### src/rtl/capture_engine.sv
// rtl/capture_engine.sv - capture controller: pre-trigger fill, trigger evaluation, post-trigger count.
// Drives sample RAM write enable/address and reports armed/triggered/done status.
module capture_engine #(
  parameter int NUM_CH  = 5,
  parameter int ENTRIES = 384,
  parameter int LOG2    = 9
) (
  input  logic              clk,
  input  logic              rst_n,
  input  logic              wrt_smpl,
  input  logic              run,
  input  logic              abort,
  input  logic [LOG2-1:0]   trig_pos,
  input  logic [NUM_CH-1:0] chan_trig,
  input  logic [NUM_CH-1:0] trig_en,
  input  logic              prot_trig,
  input  logic              prot_en,
  input  logic              trig_and,
  input  logic              auto_rearm,
  input  logic              clr_capture_done,
  output logic              we,
  output logic [LOG2-1:0]   waddr,
  output logic              armed,
  output logic              triggered,
  output logic              capture_done,
  output logic [LOG2-1:0]   trig_addr
);

  typedef enum logic [2:0] {S_IDLE, S_PRETRIG, S_ARMED, S_POSTTRIG, S_DONE} state_t;

  localparam int CW = LOG2 + 1;
  localparam logic [CW-1:0]   ENT  = CW'(ENTRIES);
  localparam logic [LOG2-1:0] LAST = LOG2'(ENTRIES - 1);

  state_t          state_q, state_d;
  logic [LOG2-1:0] waddr_q, waddr_d, trig_addr_q, trig_addr_d, waddr_inc;
  logic [CW-1:0]   pre_cnt_q, pre_cnt_d, post_cnt_q, post_cnt_d;
  logic [CW-1:0]   eff_post, pre_need, pre_inc, post_inc;
  logic            any_en, or_hit, and_hit, hit;

  always_comb begin
    if (trig_pos == '0)
      eff_post = CW'(1);
    else if ({1'b0, trig_pos} > ENT - CW'(1))
      eff_post = ENT - CW'(1);
    else
      eff_post = {1'b0, trig_pos};
  end

  assign pre_need = ENT - eff_post;
  assign pre_inc  = pre_cnt_q + CW'(1);
  assign post_inc = post_cnt_q + CW'(1);

  // With no source enabled the AND reduction would be vacuously true; any_en blocks that.
  assign any_en  = (|trig_en) | prot_en;
  assign or_hit  = (|(chan_trig & trig_en)) | (prot_trig & prot_en);
  assign and_hit = any_en & (&(chan_trig | ~trig_en)) & (prot_trig | ~prot_en);
  assign hit     = trig_and ? and_hit : or_hit;

  assign we = wrt_smpl & ((state_q == S_PRETRIG) | (state_q == S_ARMED) | (state_q == S_POSTTRIG));
  assign waddr_inc = (waddr_q == LAST) ? '0 : waddr_q + 1'b1;

  always_comb begin
    state_d     = state_q;
    waddr_d     = waddr_q;
    trig_addr_d = trig_addr_q;
    pre_cnt_d   = pre_cnt_q;
    post_cnt_d  = post_cnt_q;
    if (abort) begin
      state_d = S_IDLE;
    end else begin
      case (state_q)
        S_IDLE: if (run) begin
          state_d    = S_PRETRIG;
          waddr_d    = '0;
          pre_cnt_d  = '0;
          post_cnt_d = '0;
        end
        S_PRETRIG: if (we) begin
          waddr_d   = waddr_inc;
          pre_cnt_d = pre_inc;
          if (pre_inc == pre_need) state_d = S_ARMED;
        end
        S_ARMED: begin
          if (we) waddr_d = waddr_inc;
          // trig_addr points at the first sample written after the hit
          if (hit) begin
            state_d     = S_POSTTRIG;
            post_cnt_d  = '0;
            trig_addr_d = we ? waddr_inc : waddr_q;
          end
        end
        S_POSTTRIG: if (we) begin
          waddr_d    = waddr_inc;
          post_cnt_d = post_inc;
          if (post_inc == eff_post) state_d = S_DONE;
        end
        S_DONE: if (clr_capture_done) begin
          if (auto_rearm) begin
            state_d    = S_PRETRIG;
            pre_cnt_d  = '0;
            post_cnt_d = '0;
          end else begin
            state_d = S_IDLE;
          end
        end
        default: state_d = S_IDLE;
      endcase
    end
  end

  always_ff @(posedge clk or negedge rst_n) begin
    if (!rst_n) begin
      state_q     <= S_IDLE;
      waddr_q     <= '0;
      trig_addr_q <= '0;
      pre_cnt_q   <= '0;
      post_cnt_q  <= '0;
    end else begin
      state_q     <= state_d;
      waddr_q     <= waddr_d;
      trig_addr_q <= trig_addr_d;
      pre_cnt_q   <= pre_cnt_d;
      post_cnt_q  <= post_cnt_d;
    end
  end

  assign waddr        = waddr_q;
  assign trig_addr    = trig_addr_q;
  assign armed        = (state_q == S_ARMED);
  assign triggered    = (state_q == S_POSTTRIG) | (state_q == S_DONE);
  assign capture_done = (state_q == S_DONE);

endmodule

### config.mk
export PLATFORM = ihp-sg13g2
export DESIGN_NAME = capture_engine
export DESIGN_NICKNAME = d
export VERILOG_FILES = /design/src/rtl/capture_engine.sv
export SDC_FILE = /design/constraint.sdc
export NUM_CORES = 1
export LEC_CHECK = 0
export ABC_AREA = 1
export BUFFER_PORTS_ARGS = -buffer_cell sg13g2_buf_2
export CAP_MARGIN = 20
export CORE_MARGIN = 20
export CORE_UTILIZATION = 60
export DETAILED_ROUTE_END_ITERATION = 8
export PLACE_DENSITY = 0.95
export SLEW_MARGIN = 40
export SYNTH_ARGS = -nofsm -noshare
export SYNTH_HDL_FRONTEND = slang
export SYNTH_SLANG_ARGS = --single-unit
### constraint.sdc
create_clock -name clk -period 4.55 [get_ports clk]
set_input_delay 0.91 -clock clk [delete_from_list [all_inputs] [get_ports clk]]
set_output_delay 0.91 -clock clk [all_outputs]
set_load 0.1 [all_outputs]
==> results of run 1 <==
routing by layer:
layer	track usage (%)	wire length (µm)	vias to the layer above
Metal1	-	-	1328
Metal2	20.3	5120	1107
Metal3	11.1	3770	52
Metal4	0	270	0
Metal5	0	0	-
power by group through the flow:
stage / Combinational (mW) / Sequential [mW] / Clock [mW]
detailed placement: 0.393 / 0.609 / 0
global placement: 0.384 / 0.607 / 0
CTS: 0.397 / 0.603 / 0.164
floorplan: 0.179 / 0.727 / 0
finish: 0.396 / 0.603 / 0.160
global route: 0.422 / 0.606 / 0.177
Yosys cell counts:
cell and n:
nand2_1 76, inv_1 57, dfrbpq_1 41, nor2_1 38, o21ai_1 31, xnor2_1 26
nand3_1 23, a21oi_1 12, xor2_1 10, mux2_1 8, nand2b_1 7, nor3_1 6
nand2_2 4, nor2_2 4, nor3_2 4, a22oi_1 3, nand4_1 3, buf_1 2
a21o_1 1, a21oi_2 1, a221oi_1 1, and2_1 1, nand2b_2 1, nand3b_1 1
nor2b_1 1, nor4_1 1
kinds of logic (layout without fill, tap and decap cells):
| group | count (synthesis) | after routing | synth area share [%] |
|---|---|---|---|
| flip-flops | 41 | 41 | 41.3 |
| multiplexers | 8 | 8 | 2.99 |
| AO/OA/AOI/OAI | 49 | 49 | 9.55 |
| XOR/XNOR | 36 | 36 | 10.8 |
| AND/OR/NAND/NOR | 170 | 170 | 28.7 |
| buffers and inverters | 59 | 133 | 6.68 |
flip-flops by register name, indices dropped and copies added, names as in the netlist:
name,flops
state_q,3
waddr,9
trig_addr,9
post_cnt_q,10
pre_cnt_q,10
worst min-delay path, cell delays in order, from the launching register on:
cell and delay (ns):
dfrbpq_1 0.19, nand2_1 0.04, o21ai_1 0.04
final timing paths:
kind                               start       endpoint  slack [ns]  depth (start not counted)
setup / recovery                wrt_smpl             we        2.22                          4
min in group asynchronous          rst_n   pre_cnt_q[6]        0.90                          1
hold reg to reg            post_cnt_q[6]  post_cnt_q[6]        0.31                          2
setup reg to reg           post_cnt_q[0]     state_q[2]        2.76                         12
hold / removal             post_cnt_q[6]  post_cnt_q[6]        0.31                          2
max in group asynchronous          rst_n       waddr[2]        2.83                          4
final cells by class:
class / count / area, µm² / area share, %
Multi-Input combinational cell: 263 / 2530 / 45.6
Sequential cell: 41 / 2010 / 36.2
Timing Repair Buffer: 60 / 526 / 9.50
Inverter: 57 / 310 / 5.60
Clock buffer: 9 / 131 / 2.36
Clock inverter: 7 / 38.1 / 0.688
per-stage QoR:
| stage | hold WS, ns | area (µm²) |
|---|---|---|
| floorplan | 0.268 | 4860 |
| global placement | 0.278 | 5370 |
| detailed placement | 0.294 | 5370 |
| CTS | 0.306 | 5540 |
| global route | 0.332 | 5540 |
| finish | 0.309 | 5540 |
==> results_dict.tcl, run 1 <==
set metrics [dict create \
    die_h_um 130 \
    synthesis.area_um2 4860 \
    finalNetCount 461 \
    avgSynthCellArea_um2 13.4 \
    path_max_fanout 3 \
    ant_nets 0 \
    final_cells 437 \
    fin_util_pct 71.0 \
    status "complete, no violations" \
    required_ns 3.64 \
    grt.total_usage_pct 7.55 \
    cts-buffers-inserted 9 \
    setup_viol 0 \
    fill_cells 396 \
    grt_setup_unrepaired "no" \
    postSynthCellCount 363 \
    slew_headroom_pct 85.7 \
    fin_ws_ns 2.22 \
    clkPwrFrac_pct 13.8 \
    power_frac_comb_pct 34.2 \
    clkLatencyLatePin_ns 0.23 \
    worstPathArrival_ns 1.42 \
    crit_chain "buf_2 -> inv_1 -> nor3_2 -> buf_2" \
    routed_via_density 5.69 \
    drt_iter0_markers 152 \
    yosys.area.top_type "dfrbpq_1" \
    seqPwrFrac_pct 52.0 \
    cp_num_buf_inv 3 \
    wl_per_cell_um 21.0 \
    ir_drop_uv 1380 \
    first_pass_iters 4 \
    ys_seq_area_share_pct 41.3 \
    hp-class "flop to flop" \
    syn_nets 392 \
    portBuffers 50 \
    vias 2487 \
    ios 51 \
    place_congestion 0.547 \
    ctsResizeCount 0 \
    crit_path_end_kind "output pin" \
    die_x_um 130 \
    antenna_found_initial 0 \
    dp.cells 421 \
    start_util_pct 62.3 \
    synth_top_cell_area_share_pct 41.3 \
    start_kind "primary input" \
    ys_warn_count 1 \
    n_antenna_cell 0 \
    taps 0 \
    synthTopCellsByArea "dfrbpq_1, nand2_1, xnor2_1" \
    die-area_um2 16900 \
    layout_common_cells "nand2_1, inv_1, buf_2, dfrbpq_1, nor2_1" \
    grt-ovfl-total 0 \
    drv_slew 0 \
    mostFrequentLayoutCell "nand2_1" \
    ys_types 26 \
    p_int_uw 754 \
    p_leak_nw 165 \
    cts_max_path_buffers 2 \
    first_global_vias 2422 \
    ctsRootBufferMaster "buf_4" \
    path_clk_slew_ns 0.04 \
    drv_fanout 0 \
    finalPower_mw 1.16 \
    min_period_ns 2.33 \
    swShare_pct 35.0 \
    htree_levels 3 \
    hold_viol_final 0 \
    drive_gt1_share_pct 16.7 \
    dp_slack_ns 2.18 \
    period_share_pct 51.3 \
    grt_pass1_wl_um 14700 \
    p_per_area_nw_per_um2 209 \
    switchingPower_uw 405 \
    hold_buffers 0 \
    slowest_stage "buf_2" \
    fin_setup_tns_ns 0 \
    area_delta_synth_final_pct 14.0 \
    drcViolationCount 0 \
    tightest_slew_ns 0.359 \
    criticalPathCategory "primary input to output pin" \
    crit_family "buffers and inverters" \
    grt_max_degree 9 \
    maxCapViolCount 0 \
    ys_ff_latch 41 \
    rows 23 \
    core_area_um2 7800 \
    routed_wl_um 9160 \
    postCtsSetupRepairBufs 0 \
    fmax_ghz 0.429 \
    cts_sinks 41 \
    cpPeakStageDelay_ns 0.26 \
    worst_path_most_repeated_cell "buf_2" \
    dp_hpwl_um 7470 \
    cts_tree "done" \
    skew_ns 0.00501 \
]
Power figures use the tool's default switching activity.
==> run 2: changes to the inputs <==
- CORE_UTILIZATION: 60 -> 57
- PLACE_DENSITY: 0.95 -> 0.91
- clock period: 4.55 -> 2.2 ns (I/O delays scaled with it)
==> results_dict.tcl, run 2 (synthesis results as in run 1) <==
set metrics [dict create \
    status "complete, no violations" \
    hold_buffers 0 \
    crit_family "simple AND/OR/NAND/NOR gates" \
    hold_viol_final 0 \
    crit_path_end_kind "flop" \
    tightest_slew_ns 0.339 \
    ctsRootBufferMaster "buf_4" \
    metal3_length_um 3600 \
    taps 0 \
    crit_chain "nand3_1 -> nand2b_2 -> nand3b_1 -> nor2_2 -> nand2_1 -> xor2_1 -> xnor2_1 -> nand3_1 -> a21oi_2 -> nand2_2 -> nand2_1 -> nand2_1" \
    wl_metal2_um 5140 \
    place_congestion 0.539 \
    setup_viol 0 \
    core_area_um2 8010 \
    skew_ns 0.00814 \
    clkLatencyLatePin_ns 0.23 \
    start_kind "flop" \
    finalNetCount 463 \
    cts_sinks 41 \
    first_pass_iters 4 \
    first_global_vias 2466 \
    path_max_fanout 6 \
    ios 51 \
    slew_headroom_pct 86.5 \
    cts-buffers-inserted 9 \
    routed_via_density 5.62 \
    hp-class "flop to flop" \
    worstPathArrival_ns 1.93 \
    p_leak_nw 185 \
    fin_setup_tns_ns 0 \
    slowest_stage "dfrbpq_1" \
    final_cells 439 \
    cts_tree "done" \
    drt_iter0_markers 155 \
    mostFrequentLayoutCell "nand2_1" \
    fin_util_pct 69.3 \
    dp.cells 423 \
    criticalPathCategory "flop to flop" \
    drcViolationCount 0 \
    ant_nets 0 \
    htree_levels 3 \
    period_share_pct 82.7 \
    n_antenna_cell 0 \
    path_clk_slew_ns 0.05 \
    finalHoldWorstSlack_ns 0.294 \
    wl_per_cell_um 20.7 \
    die_h_um 132 \
    grt.total_usage_pct 7.37 \
    drv_slew 0 \
    cpPeakStageDelay_ns 0.26 \
    ctsResizeCount 0 \
    placedInstanceArea_um2 5390 \
    area_delta_synth_final_pct 14.3 \
    vias 2467 \
    final_cell_area_um2 5560 \
    p_per_area_nw_per_um2 433 \
    rows 23 \
    worst_path_most_repeated_cell "nand2_1" \
    grt_setup_unrepaired "no" \
    routed_wl_um 9070 \
    dp_hpwl_um 7580 \
    cts_max_path_buffers 2 \
    grt-ovfl-total 0 \
    drive_gt1_share_pct 16.6 \
    ir_drop_uv 11300 \
    fmax_ghz 0.550 \
    min_period_ns 1.82 \
    grt_pass1_wl_um 14700 \
    die-area_um2 17500 \
    maxCapViolCount 0 \
    drv_fanout 0 \
    layout_common_cells "nand2_1, inv_1, buf_2, dfrbpq_1, nor2_1" \
    postCtsSetupRepairBufs 0 \
    grt_max_degree 9 \
    antenna_found_initial 0 \
    die_x_um 132 \
    required_ns 2.31 \
    cp_num_buf_inv 0 \
    start_util_pct 60.7 \
    largest_registers "post_cnt_q (10), pre_cnt_q (10)" \
    wl_metal4_um 337 \
    portBuffers 50 \
]
-- run 2: changes by cell type in the layout (fill, tap and decap cells not counted), sizes merged --
cell  previous run  this run
buf             69        71
-- run 2: cell type report --
class,instances,area (µm²)
Timing Repair Buffer,62,541
Inverter,57,310
Sequential cell,41,2010
Fill cell,378,2460
Clock buffer,9,131
Multi-Input combinational cell,263,2530
Clock inverter,7,38.1
-- run 2: path summary, 6_finish.rpt --
check | from | end | slack [ns] | depth (start not counted)
worst max-delay path | post_cnt_q[0] | state_q[0] | 0.38 | 12
worst min-delay path | post_cnt_q[6] | post_cnt_q[6] | 0.29 | 2
worst max register to register | post_cnt_q[0] | state_q[0] | 0.38 | 12
worst min register to register | post_cnt_q[6] | post_cnt_q[6] | 0.29 | 2
max in group asynchronous | rst_n | pre_cnt_q[2] | 1.25 | 3
min in group asynchronous | rst_n | trig_addr[0] | 0.44 | 1
-- run 2: routing by layer --
metal | up-vias | global-route usage (%) | share of wire, %
Metal1 | 1330 | - | -
Metal2 | 1089 | 19.9 | 57
Metal4 | 0 | 0.0269 | 3.7
Metal5 | - | 0 | 0
Metal3 | 48 | 10.8 | 40
-- run 2: power by group --
group | internal (mW) | switching (mW)
logic | 0.214 | 0.607
registers | 1.19 | 0.0629
clock network | 0.160 | 0.175
-- run 2: worst min-delay path, delay by kind of cell, from the launching register on --
| kind | cells | cell delay (ns) |
|---|---|---|
| flops | 1 | 0.18 |
| compound gates | 1 | 0.04 |
| simple gates | 1 | 0.04 |
-- run 2: stage by stage --
step / total power, mW / setup WS [ns]
after global routing: 2.50 / 0.221
after floorplan: 1.88 / 0.0000786
after global placement: 2.05 / 0.367
after CTS: 2.41 / 0.380
after detailed placement: 2.08 / 0.302
final: 2.40 / 0.380
==> run 3: changes to the inputs <==
- clock period: 2.2 -> 1.69 ns (I/O delays scaled with it)
==> results_dict.tcl, run 3 (synthesis results as in run 1) <==
set metrics [dict create \
    setup_viol 0 \
    grt.total_usage_pct 7.63 \
    skew_ns 0.00828 \
    status "complete, no violations" \
    p_leak_nw 171 \
    largest_registers "post_cnt_q (10), pre_cnt_q (10)" \
    first_global_vias 2531 \
    required_ns 1.80 \
    vias 2651 \
    hold_buffers 0 \
    ant_nets 0 \
    cp_num_buf_inv 0 \
    rows 23 \
    core_area_um2 8010 \
    dp_slack_ns -0.0491 \
    routed_wl_um 9770 \
    cpPeakStageDelay_ns 0.20 \
    wl_per_cell_um 21.2 \
    cts_tree "done" \
    worstPathArrival_ns 1.71 \
    cts_sinks 41 \
    drcViolationCount 0 \
    fmax_ghz 0.622 \
    ctsRootBufferMaster "buf_4" \
    drv_slew 0 \
    grt_max_degree 9 \
    placedInstanceArea_um2 5510 \
    grt_setup_unrepaired "yes" \
    worst_path_most_repeated_cell "nand3_1" \
    n_antenna_cell 0 \
    path_clk_slew_ns 0.05 \
    first_pass_iters 4 \
    drv_fanout 0 \
    antenna_found_initial 0 \
    routed_via_density 5.76 \
    path_max_fanout 4 \
    finalNetCount 484 \
    cts-buffers-inserted 9 \
    die_h_um 132 \
    crit_chain "nand3_1 -> nand2b_2 -> nand3b_1 -> nor2_2 -> nand2_1 -> xor2_1 -> xnor2_1 -> nand3_1 -> a21oi_2 -> nand3_1 -> nand2_2" \
    die-area_um2 17500 \
    period_share_pct 95.2 \
    slowest_stage "dfrbpq_2" \
    dp_hpwl_um 7900 \
    hold_viol_final 0 \
    mostFrequentLayoutCell "nand2_1" \
    portBuffers 50 \
    htree_levels 3 \
    place_congestion 0.549 \
    grt-ovfl-total 0 \
    crit_path_end_kind "flop" \
    clkLatencyLatePin_ns 0.23 \
    drt_iter0_markers 132 \
    slew_headroom_pct 88.5 \
    taps 0 \
    fin_ws_ns 0.0816 \
    start_kind "flop" \
    min_period_ns 1.61 \
    maxCapViolCount 0 \
    cts_max_path_buffers 2 \
    tightest_slew_ns 0.289 \
    p_per_area_nw_per_um2 549 \
    grt_pass1_wl_um 15200 \
    criticalPathCategory "flop to flop" \
    layout_common_cells "nand2_1, inv_1, buf_2, dfrbpq_1, buf_1" \
    drive_gt1_share_pct 20.9 \
    final_cell_area_um2 5780 \
    hp-class "flop to flop" \
    crit_family "simple AND/OR/NAND/NOR gates" \
    start_util_pct 60.7 \
    ir_drop_uv 3700 \
    ios 51 \
    die_x_um 132 \
    area_delta_synth_final_pct 19.0 \
]
[run 3: cell types whose count changed in the layout (fill, tap and decap cells not counted), sizes merged]
cell	change
buf	+21
[run 3: power breakdown]
part / internal [mW] / switching (mW)
sequential: 1.55 / 0.0754
clock: 0.208 / 0.234
combinational: 0.294 / 0.810
[run 3: path summary, 6_finish.rpt]
path / startpoint / to / slack [ns] / cells past startpoint
setup / recovery: post_cnt_q[1] / state_q[1] / 0.08 / 11
hold / removal: post_cnt_q[6] / post_cnt_q[6] / 0.30 / 2
setup reg to reg: post_cnt_q[1] / state_q[1] / 0.08 / 11
hold reg to reg: post_cnt_q[6] / post_cnt_q[6] / 0.30 / 2
max in group asynchronous: rst_n / trig_addr[0] / 0.83 / 3
min in group asynchronous: rst_n / trig_addr[8] / 0.33 / 1
[run 3: repair_timing]
item	in CTS	in global routing
setup endpoints to repair	1	3
gates resized for setup	1	10
pin swaps	0	10
setup buffers	0	10
[run 3: worst min-delay path: stages, from the launching register on]
cell,delay [ns]
dfrbpq_1,0.18
nand2_1,0.04
o21ai_1,0.04
[run 3: final cells by class]
class | instances | area, µm²
repair buffers | 83 | 695
fillers | 378 | 2230
clock buffers | 9 | 131
multi-input cells | 263 | 2570
inverters | 57 | 327
flip-flops and latches | 41 | 2020
clock inverters | 7 | 38.1
[run 3: through the flow]
| step | hold slack [ns] | total power, mW | util [%] | TNS (ns) | cells |
|---|---|---|---|---|---|
| 2_1_floorplan | 0.268 | 2.45 | - | -1.57 | 363 |
| 3_3_place_gp | 0.280 | 2.69 | 68.8 | 0 | 434 |
| 3_5_place_dp | 0.292 | 2.73 | 68.8 | -0.0995 | 434 |
| 4_1_cts | 0.304 | 3.17 | 71.0 | 0 | 450 |
| 5_1_grt | 0.311 | 3.31 | 72.2 | -0.0651 | 460 |
| 6_report | 0.300 | 3.17 | 72.2 | 0 | 460 |
[run 3: layer usage]
metal   part of all wire [%]  vias to the layer above  wire (µm)  GRT usage, %
Metal1                     -                     1375          -             -
Metal2                    50                     1192       4920          19.5
Metal3                    44                       82       4340          11.8
Metal4                   5.1                        2        500         0.215
Metal5                  0.13                        -         13             0
